==> src/rtl/fp32_multiplier.sv <==
// fp32_multiplier: binary32 multiplier with one registered output stage, flush-to-zero and canonical NaN.
// Define FPMUL_ROUND_NEAREST_EN for round-to-nearest-even; otherwise the significand is truncated.
module fp32_multiplier (
    input  logic        clk,
    input  logic        rst_n,
    input  logic        in_valid,
    input  logic [31:0] A,
    input  logic [31:0] B,
    output logic [31:0] result,
    output logic        out_valid,
    output logic        overflow,
    output logic        underflow,
    output logic        exception
);
    localparam logic [31:0] QNAN = 32'h7FC00000;

    logic [7:0]  ea, eb;
    logic [22:0] fa, fb;
    logic        sign, a_zero, b_zero, a_inf, b_inf, a_nan, b_nan;
    logic signed [9:0] exp_b, exp_f;
    logic [22:0] frac;

    assign ea     = A[30:23];
    assign eb     = B[30:23];
    assign fa     = A[22:0];
    assign fb     = B[22:0];
    assign sign   = A[31] ^ B[31];
    assign a_zero = ea == 8'd0;
    assign b_zero = eb == 8'd0;
    assign a_inf  = ea == 8'hFF && fa == 23'd0;
    assign b_inf  = eb == 8'hFF && fb == 23'd0;
    assign a_nan  = ea == 8'hFF && fa != 23'd0;
    assign b_nan  = eb == 8'hFF && fb != 23'd0;
    assign exp_b  = $signed({2'b00, ea}) + $signed({2'b00, eb}) - 10'sd127;

`ifdef FPMUL_ROUND_NEAREST_EN
    logic [47:0] prod;
    logic [23:0] sig;
    logic [24:0] sum;
    logic        g, r, s, hi;
    assign prod  = {24'd0, 1'b1, fa} * {24'd0, 1'b1, fb};
    assign hi    = prod[47];
    assign sig   = hi ? prod[47:24] : prod[46:23];
    assign g     = hi ? prod[23] : prod[22];
    assign r     = hi ? prod[22] : prod[21];
    assign s     = hi ? |prod[21:0] : |prod[20:0];
    assign sum   = {1'b0, sig} + {24'd0, g & (r | s | sig[0])};
    // A carry out of rounding leaves 1.000..., so renormalising just shifts in zeros.
    assign frac  = sum[24] ? sum[23:1] : sum[22:0];
    assign exp_f = exp_b + {9'd0, hi} + {9'd0, sum[24]};
`else
    logic [24:0] top;
    assign top   = 25'(({24'd0, 1'b1, fa} * {24'd0, 1'b1, fb}) >> 23);
    assign frac  = top[24] ? top[23:1] : top[22:0];
    assign exp_f = exp_b + {9'd0, top[24]};
`endif

    logic [31:0] n_res;
    logic        n_ovf, n_unf, n_exc;

    always_comb begin
        n_res = {sign, exp_f[7:0], frac};
        n_ovf = 1'b0;
        n_unf = 1'b0;
        n_exc = 1'b0;
        if (a_nan || b_nan || (a_inf && b_zero) || (b_inf && a_zero)) begin
            n_res = QNAN;
            n_exc = 1'b1;
        end else if (a_inf || b_inf) begin
            n_res = {sign, 8'hFF, 23'd0};
        end else if (a_zero || b_zero) begin
            n_res = {sign, 31'd0};
        end else if (exp_f >= 10'sd255) begin
            n_res = {sign, 8'hFF, 23'd0};
            n_ovf = 1'b1;
        end else if (exp_f <= 10'sd0) begin
            n_res = {sign, 31'd0};
            n_unf = 1'b1;
        end
    end

    always_ff @(posedge clk or negedge rst_n) begin
        if (!rst_n) begin
            result    <= 32'd0;
            out_valid <= 1'b0;
            overflow  <= 1'b0;
            underflow <= 1'b0;
            exception <= 1'b0;
        end else begin
            out_valid <= in_valid;
            if (in_valid) begin
                result    <= n_res;
                overflow  <= n_ovf;
                underflow <= n_unf;
                exception <= n_exc;
            end
        end
    end
endmodule

==> config.mk <==
export PLATFORM = asap7
export DESIGN_NAME = fp32_multiplier
export DESIGN_NICKNAME = d
export VERILOG_FILES = /design/src/rtl/fp32_multiplier.sv
export SDC_FILE = /design/constraint.sdc
export NUM_CORES = 1
export LEC_CHECK = 0
export ABC_CLOCK_PERIOD_IN_PS = 1690
export BUFFER_PORTS_ARGS = -buffer_cell BUFx2_ASAP7_75t_R
export CAP_MARGIN = 10
export CORE_ASPECT_RATIO = 0.75
export CORE_UTILIZATION = 58
export CORNER = TC
export CTS_CLUSTER_SIZE = 8
export DETAILED_ROUTE_END_ITERATION = 6
export GPL_ROUTABILITY_DRIVEN = 0
export GPL_TIMING_DRIVEN = 0
export PLACE_DENSITY_LB_ADDON = 0.12
export SKIP_LAST_GASP = 1
export SLEW_MARGIN = 25
export SYNTH_ARGS = -nofsm -noshare
export SYNTH_HDL_FRONTEND = slang
export SYNTH_SLANG_ARGS = --single-unit
==> constraint.sdc <==
# times in ps, capacitances in fF
create_clock -name clk -period 1690 [get_ports clk]
set_input_delay 253.5 -clock clk [delete_from_list [all_inputs] [get_ports clk]]
set_output_delay 253.5 -clock clk [all_outputs]
set_load 2 [all_outputs]
# Word level (Yosys, flattened, before mapping)
# Cells that the tools add are included.
# Widths: inputs -> output; s select.
# op_classes
n_reduce_logical,17
addsub,3
eq_ne,2
magnitude_cmp,2
mux,16
multipliers,1
n_bitwise,1
# ops
cell,n
$mux 31,4
$mul 24x24->48,1
$logic_not 23->1,2
$reduce_bool 23->1,2
$mux 32,1
$mux 23,1
$eq 8x8->1 const B,2
$logic_not 8->1,2
$add 10x1->10,1
$ge 10x9->1 const B,1
$le 10x1->1 const B,1
$mux 1,10
$sub 9x7->10 const B,1
$add 8x8->9,1
$logic_and 1x1->1,6
$logic_or 1x1->1,5
$xor 1x1->1,1
# totals
output_inout_bits,36
ff_bits,36

# Depth between registers and ports, before layout
# Gate-level depths: netlist of the first run.
# logic_depth
ltp_word,9
ltp_mapped,48
mapped_depth_nobuf,42

# Worst setup path before layout of the first run
# OpenSTA, ideal clock, no wires.
# synth_path
kind,input -> register
from,input port A[1]
to,register underflow
arrival_ps,1661.7
slack_ps,0.3
setup_time_ps,28.0
required_ps,1662.0
path_stages,44
path_cell_list,BUFx6f -> BUFx2 -> BUFx2 -> BUFx2 -> AND2x2 -> FAx1 -> INVx1 -> AND2x2 -> FAx1 -> INVx1 -> AND3x1 -> FAx1 -> INVx1 -> FAx1 -> FAx1 -> OAI22x1 -> OR5x1 -> OR4x1 -> [... 8 more ...] -> XNOR2x2 -> OR2x2 -> FAx1 -> OA21x2 -> AO21x1 -> AO22x1 -> AO32x1 -> AND3x1 -> OR4x1 -> INVx1 -> AO221x1 -> OR2x2 -> OR4x1 -> OR4x1 -> OA211x2 -> OR2x6 -> BUFx6f -> OAI22x1
# synth_via
elab_chain_len,8
word_cells_on_any_way,18
classes_between,add/sub: 1; mul: 1; order compare: 2; mux: 5; reduce/logical: 9
# synth_rtl
element,line_no,rtl
from (decl),7,"input logic [31:0] A,"
$mul 24x24->48,53,"assign top = 25'(({24'd0, 1'b1, fa} * {24'd0, 1'b1, fb}) >> 23);"
$add 10x1->10,55,"assign exp_f = exp_b + {9'd0, top[24]};"
$le 10x1->1,76,end else if (exp_f <= 10'sd0) begin
$mux 1,76,
$mux 1,73,end else if (exp_f >= 10'sd255) begin
$mux 1,71,end else if (a_zero || b_zero) begin
$mux 1,69,end else if (a_inf || b_inf) begin
$mux 1 (*),66,if (a_nan || b_nan || (a_inf && b_zero) || (b_inf && a_zero)) begin
to (signal assigned),94,underflow <= n_unf;
to (decl),12,"output logic underflow,"
# Every way passes the cells marked *; elsewhere a longest branch is shown, timed or not.
# A chain may end at the register's enable or synchronous reset.

# Worst setup path after layout of the first run
# layout_path
from,input port B[3]
to,register result[15]
# layout_via
elab_chain_len,8
word_cells_on_any_way,19
classes_between,add/sub: 1; mul: 1; order compare: 2; mux: 6; reduce/logical: 9
# layout_rtl
element,line_no,rtl
from (decl),8,"input logic [31:0] B,"
$mul 24x24->48,53,
$add 10x1->10,55,
$le 10x1->1,76,
$mux 31,76,
$mux 31,73,
$mux 31,71,
$mux 31,69,
$mux 32 (*),66,
to (signal assigned),92,result <= n_res;
to (decl),9,"output logic [31:0] result,"
# Marked as above.

==> metrics.txt, run 1 <==
Clk pin slew, worst setup/hold paths=16 ps; Final Core Density=0.632; Die Y=~22 um; commonest cells after routing, fill and taps aside=823 x INVx1, 496 x AND2x2, 468 x FAx1, 132 x BUFx2, 127 x NAND2x1; all-layer global routing usage=0.157; Core Region=505 um^2; syn_area_per_cell=0.106 um^2; placement-stage cell area=~310 um^2; count of final max-slew check failures=0; Peak Freq=roughly 0.6 GHz; vias in the first global route=21200; vias post-DR=22300; grt ovf=0; Synth area leader=FAx1; Final Setup Violations=0; CTS root buffer=BUFx8; design area=319 um^2; drt via density=between 7 and 8; fin crit share=0.981; commonest non-fill, non-tap cell in the layout=INVx1; FF+latch count, synth=36; Setup crit start kind=input port; Worst R2R Setup Slack=1525 ps; initial DRC count=589; Crit. End Element=flip-flop; status=finished, final reports clean; IO Count=103; Detailed Routing Iterations Pass 1=6; H-tree depth=2; Max stage delay on crit path=57 ps; Worst Max-Slew Pin Slew=around 190 ps; normalized max-slew margin=0.393; DRC Markers=0; post-detail-place hpwl=6.64 mm; share of the synthesized area in the top cell type=0.324; WP data required=1731 ps; die area=603 um^2; cell count after placement=3068; pin count of the biggest net entering global routing=37; Max Cap Viol=0; ant diodes=0; total of warnings raised by yosys=1; Nets=3499; final cell count without fillers=3146; worst skew pair latency=47 ps; total CTS buffers=5; sequential element share of the synthesized area=0.0463; Critical Path AT=1700 ps; Die X-Extent=28.0 um; Area Overhead vs Synth=8.37%; Port Buf Inserts=84; Initial Util=0.584; top_reg_cell synth=DFFASRHQNx1; hold violation total from the final report=0; Synth area leaders=FAx1 32%, AND2x2 15%, INVx1 12%; Final Critical Period=1658 ps; synthesized area=295 um^2; Crit Path Category=in -> reg; asr flop ratio synth=1.00; first-pass GRT wire length=around 12 mm; CTS Sinks=36; DR WL/cell=approximately 2.5 um; DRT Wirelength=7.72 mm; slowest CP cell=FAx1; filler instances=2921; Clock Skews=0 ps; number of core rows=72; Hold Path Class=reg -> reg; antenna viol nets, final=0; fraction of layout cells with a size suffix above 1=0.393; Crit path top cell by count=FAx1; Cells after Synth=approximately 2800; clock buffer depth=2; Worst Path Max Fanout=10; Distinct cells, synth=50; CTS tree=built
repair_timing:
item | 4_1_cts | 5_1_grt
cloned | 0 | 4
hold buffers | 0 | 0
setup endpoints to repair | 33 | 28
resized for setup | 26 | 125
setup buffers | 38 | 43
pin swaps | 45 | 76
stage by stage:
stage	setup TNS [ps]	setup WS (ps)	hold slack (ps)
detailed placement	-6866	-240	57.4
global placement	-6412	-227	56.9
global route	-74.0	-4.55	57.8
finish	0	31.6	57.0
CTS	0	5.21	57.1
floorplan	0	0.303	55.0
worst paths after layout:
path	from	endpoint	cells past startpoint
min	overflow	overflow	1
min in group asynchronous	rst_n	result[17]	1
max in group asynchronous	rst_n	result[12]	1
max	B[3]	result[15]	47
max reg2reg	result[25]	result[25]	3
min reg2reg	overflow	overflow	1
synthesized netlist by cell type (2+ instances only):
cell type      n
INVx1        823
AND2x2       498
FAx1         468
NAND2x1      128
BUFx2        126
XNOR2x2      112
XOR2x2        92
AO21x1        67
MAJx2         55
NOR2x1        50
AND3x1        43
OR2x2         38
DFFASRHQNx1   36
AO32x1        27
OR3x1         27
OA21x2        24
OR4x1         21
AND4x1        18
OA211x2       15
AOI21x1       14
AO221x1       10
BUFx6f         8
OA22x2         8
OAI21x1        8
OR5x1          8
AO211x2        4
AOI211x1       4
OAI22x1        4
NAND3x1        3
NOR3x1         3
OA31x2         3
AND5x1         2
AO22x1         2
AO31x2         2
BUFx3          2
final cells by class:
| cell class | count | area [um^2] | share of cell area |
|---|---|---|---|
| Multi-Input combinational cell | 1771 | 235 | 0.735 |
| Inverter | 824 | 36.1 | 0.113 |
| Tie cell | 36 | 1.57 | 0.00493 |
| Clock buffer | 6 | 1.08 | 0.00338 |
| Timing Repair Buffer | 168 | 13.8 | 0.0431 |
| Tap cell | 181 | 5.28 | 0.0165 |
| Buffer | 122 | 13.1 | 0.0411 |
| Sequential cell | 36 | 13.6 | 0.0427 |
| Clock inverter | 2 | 0.160 | 0.000502 |
sequential cells by signal (all words and copies together), names as in the netlist:
| register | cells |
|---|---|
| underflow | 1 |
| out_valid | 1 |
| exception | 1 |
| overflow | 1 |
| result | 32 |
critical path, delay by kind of cell:
| family | cells | cell delay, ps |
|---|---|---|
| simple gates | 13 | 397 |
| fa+ha+maj | 8 | 372 |
| compound gates | 12 | 339 |
| buf+inv | 12 | 251 |
| xor+xnor | 2 | 70 |
metal layers:
| layer | part of all wire | vias up | track usage | wire length (um) |
|---|---|---|---|---|
| M1 | - | 7336 | - | - |
| M2 | 0.31 | 12600 | 0.374 | 2430 |
| M3 | 0.45 | 2113 | 0.291 | 3490 |
| M4 | 0.21 | 173 | 0.0911 | 1640 |
| M5 | 0.017 | 22 | 0.0146 | 128 |
| M6 | 0.0050 | 0 | 0.00613 | 39 |
| M7 | 0 | - | 0 | 0 |
cell families after synthesis:
| kind of cell | synth area share |
|---|---|
| xor gates and xnor gates | 0.112 |
| other | 0.000148 |
| buffers and inverters | 0.159 |
| DFF | 0.0463 |
| adders and majority gates | 0.349 |
| AOI/OAI and AO/OA | 0.0778 |
| and+or+nand+nor | 0.257 |
Power of run 1 is not shown: default switching activity piles up to over one toggle a cycle in this logic, so the estimate is an artifact.
==> run 2, diff against run 1 <==
Settings changed: BUFFER_PORTS_ARGS -buffer_cell BUFx2_ASAP7_75t_R to unset, CORE_UTILIZATION 58 to 60, DONT_BUFFER_PORTS set to 1.
==> metrics.txt, run 2 (synthesis results as in run 1) <==
status=finished, final reports clean; antenna viol nets, final=0; Area Overhead vs Synth=6.03%; initial DRC count=622; Crit path top cell by count=FAx1; Worst Max-Slew Pin Slew=179 ps; max reg flops=32; Detailed Routing Iterations Pass 1=4; Peak Freq=0.601 GHz; fin crit share=0.984; Initial Util=0.610; CTS tree=built; Critical Path AT=around 1700 ps; Setup crit start kind=input port; vias post-DR=22200; post-detail-place hpwl=6.58 mm; Hold Path Class=reg -> reg; vias in the first global route=between 20000 and 25000; WHS Path Cells=1; number of core rows=70; reg2reg end=result[27]; Nets=about 3400; r2r startpoint=result[27]; CTS root buffer=BUFx8; die area=585 um^2; Crit Path Category=in -> reg; Most flops, register=result; Final Core Density=0.647; clock buffer depth=2; first-pass GRT wire length=11.8 mm; grt ovf=0; pin count of the biggest net entering global routing=37; slowest CP cell=FAx1; Worst Path Max Fanout=10; CTS Sinks=36; # hold bufs at CTS=0; setup ws final=approximately 27 ps; WP data required=1731 ps; Max stage delay on crit path=between 50 and 60 ps; IO Count=103; Crit. End Element=flip-flop; Die Y=21.2 um; Clock Skews=0 ps; Max Cap Viol=0; Worst R2R Setup Slack=1524 ps; DR WL/cell=2.53 um; count of final max-slew check failures=0; DRC Markers=0; fraction of layout cells with a size suffix above 1=0.374; Clk pin slew, worst setup/hold paths=approximately 15 ps; hold violation total from the final report=0; dpl ws=-200 ps; Core Region=483 um^2; Die X-Extent=~28 um; DRT Wirelength=between 7 and 8 mm; commonest cells after routing, fill and taps aside=823 x INVx1, 491 x AND2x2, 468 x FAx1, 128 x NAND2x1, 112 x XNOR2x2; all-layer global routing usage=0.161; r2r worst-path depth=3; ant diodes=0; HP Start=overflow; hold endpoint=overflow; commonest non-fill, non-tap cell in the layout=INVx1; drt via density=7.25; Final Setup Violations=0; worst skew pair latency=47 ps; H-tree depth=2; total CTS buffers=5; normalized max-slew margin=0.439; Port Buf Inserts=0; Final Critical Period=1663 ps
[run 2: changes by cell type in the layout (fill, tap and decap cells not counted), moves of 5 or more]
| cell | before | now |
|---|---|---|
| BUFx3 | 104 | 95 |
| BUFx4f | 16 | 11 |
| BUFx6f | 30 | 21 |
| BUFx2 | 132 | 76 |
| AND2x4 | 2 | 7 |
| AND2x2 | 496 | 491 |
[run 2: repair_timing]
action                     4_1_cts  5_1_grt
setup endpoints to repair       30       28
resized for setup               25       74
pin swaps                       28       68
setup buffers                   31       50
gates cloned                     0        3
[run 2: worst max path at each step]
stage | start | to | cells after the start
6_report | B[11] | result[14] | 46
5_1_grt | B[1] | result[14] | 46
4_1_cts | A[0] | result[21] | 45
3_5_place_dp | A[1] | underflow | 45
3_3_place_gp | A[1] | underflow | 45
2_1_floorplan | A[1] | underflow | 44
[run 2: layer usage]
metal	track usage	vias up	wire length, um
M3	0.296	2282	3480
M2	0.381	12500	2310
M5	0.0248	14	208
M6	0	0	20
M4	0.0941	198	1710
M7	0	-	0
M1	-	7175	-
[run 2: worst max-delay path: cells and delay by family]
family                   cells  cell delay [ps]
XOR/XNOR                     2               70
AND/OR/NAND/NOR             13              394
adder cells (fa/ha/maj)      8              390
AO/OA/AOI/OAI               12              342
buffers and inverters       11              239
[run 2: layout make-up]
type	instances	area, um^2
flip-flops and latches	36	13.6
tie cells	36	1.57
fillers	2788	170
well taps	176	5.13
plain buffers	126	12.3
inverters	824	36.1
repair buffers	83	7.49
clock buffers	8	1.46
multi-input cells	1771	235
[run 2: metrics by stage]
stage | std cells | area (um^2) | hold WS [ps] | setup TNS (ps)
floorplan | 2803 | 296 | 55.0 | 0
global placement | 2979 | 301 | 56.8 | -5351
detailed placement | 2979 | 301 | 57.4 | -5535
CTS | 3012 | 306 | 57.1 | 0
global route | 3060 | 312 | 58.4 | -66.0
finish | 3060 | 312 | 56.9 | 0
Power of run 2 is left out for the same reason.
==> run 3, diff against run 2 <==
Settings changed: CTS_BUF_LIST set to BUFx8_ASAP7_75t_R.
==> metrics.txt, run 3 (synthesis results as in run 1) <==
Max stage delay on crit path=56 ps; ant diodes=0; drt via density=7.26; Area Overhead vs Synth=5.65%; hold violation total from the final report=0; Crit path top cell by count=FAx1; CTS root buffer=BUFx8; Setup crit start kind=input port; Worst Path Max Fanout=10; max reg flops=32; Final Critical Period=between 1500 and 2000 ps; Peak Freq=about 0.60 GHz; vias post-DR=22200; # hold bufs at CTS=0; wire length on M2=approximately 2.3 mm; initial DRC count=560; antenna viol nets, final=0; clock buffer depth=2; Die X-Extent=roughly 28 um; Port Buf Inserts=0; H-tree depth=2; normalized max-slew margin=0.433; Clock Skews=0 ps; CTS Sinks=36; CTS tree=built; slowest CP cell=FAx1; Critical Path AT=between 1500 and 2000 ps; Initial Util=0.610; M3 Wirelength=3.46 mm; WP data required=between 1500 and 2000 ps; total CTS buffers=5; Worst Max-Slew Pin Slew=181 ps; Hold Path Class=reg -> reg; Worst R2R Setup Slack=1523 ps; Final TNS setup=0 ps; pin count of the biggest net entering global routing=37; Final Core Density=0.645; first-pass GRT wire length=11.8 mm; Max Cap Viol=0; Crit Path Category=in -> reg; status=finished, final reports clean; Die Y=21.2 um; Most flops, register=result; vias in the first global route=20900; commonest non-fill, non-tap cell in the layout=INVx1; DRT Wirelength=7.70 mm; Clk pin slew, worst setup/hold paths=15 ps; grt ovf=0; die area=around 580 um^2; M4 Wirelength=1.69 mm; Detailed Routing Iterations Pass 1=4; worst skew pair latency=47 ps; WHS Path Cells=1; fin crit share=0.982; r2r worst-path depth=3; commonest cells after routing, fill and taps aside=823 x INVx1, 491 x AND2x2, 468 x FAx1, 128 x NAND2x1, 112 x XNOR2x2; Crit. End Element=flip-flop; count of final max-slew check failures=0; all-layer global routing usage=0.161; DR WL/cell=2.52 um; number of core rows=70; Final Setup Violations=0; Hold WS=around 56 ps; IO Count=103; Core Region=483 um^2; fraction of layout cells with a size suffix above 1=0.373; DRC Markers=0; post-detail-place hpwl=6.58 mm; Nets=3410
-- run 3: per-stage QoR --
step	instance area, um^2	instances	setup WS [ps]
5_1_grt	311	3052	-6.77
3_5_place_dp	301	2979	-200
4_1_cts	305	3012	0.444
2_1_floorplan	296	2803	0.303
6_report	311	3052	30.2
3_3_place_gp	301	2979	-195
-- run 3: path summary, 6_finish.rpt --
| kind | from | endpoint |
|---|---|---|
| hold reg to reg | overflow | overflow |
| setup reg to reg | result[27] | result[27] |
| min in group asynchronous | rst_n | result[16] |
| max in group asynchronous | rst_n | result[21] |
| hold / removal | overflow | overflow |
| setup / recovery | B[11] | result[22] |
-- run 3: layer usage --
layer  track usage  share of wire  vias to the layer above
M1               -              -                     7156
M2           0.381           0.30                    12500
M3           0.296           0.45                     2291
M4          0.0945           0.22                      183
M5          0.0248          0.028                       17
M6               0         0.0043                        0
M7               0              0                        -
-- run 3: cell type report --
cell class | instances | area [um^2]
Buffer | 125 | 12.2
Clock buffer | 6 | 1.05
Clock inverter | 2 | 0.117
Fill cell | 2798 | 171
Inverter | 824 | 36.1
Multi-Input combinational cell | 1771 | 235
Sequential cell | 36 | 13.6
Tap cell | 176 | 5.13
Tie cell | 36 | 1.57
Timing Repair Buffer | 76 | 6.79
-- run 3: what timing repair did --
action,CTS,global route
setup endpoints to repair,30,28
cloned,0,3
pin swaps,28,66
setup buffers,31,43
resized for setup,25,74
-- run 3: worst max-delay path: cells and delay by family --
kind / cells / cell delay [ps]
and+or+nand+nor: 13 / 392
adders and majority gates: 8 / 387
AOI/OAI and AO/OA: 12 / 343
buffers and inverters: 11 / 241
xor gates and xnor gates: 2 / 70
Power of run 3 is left out for the same reason.
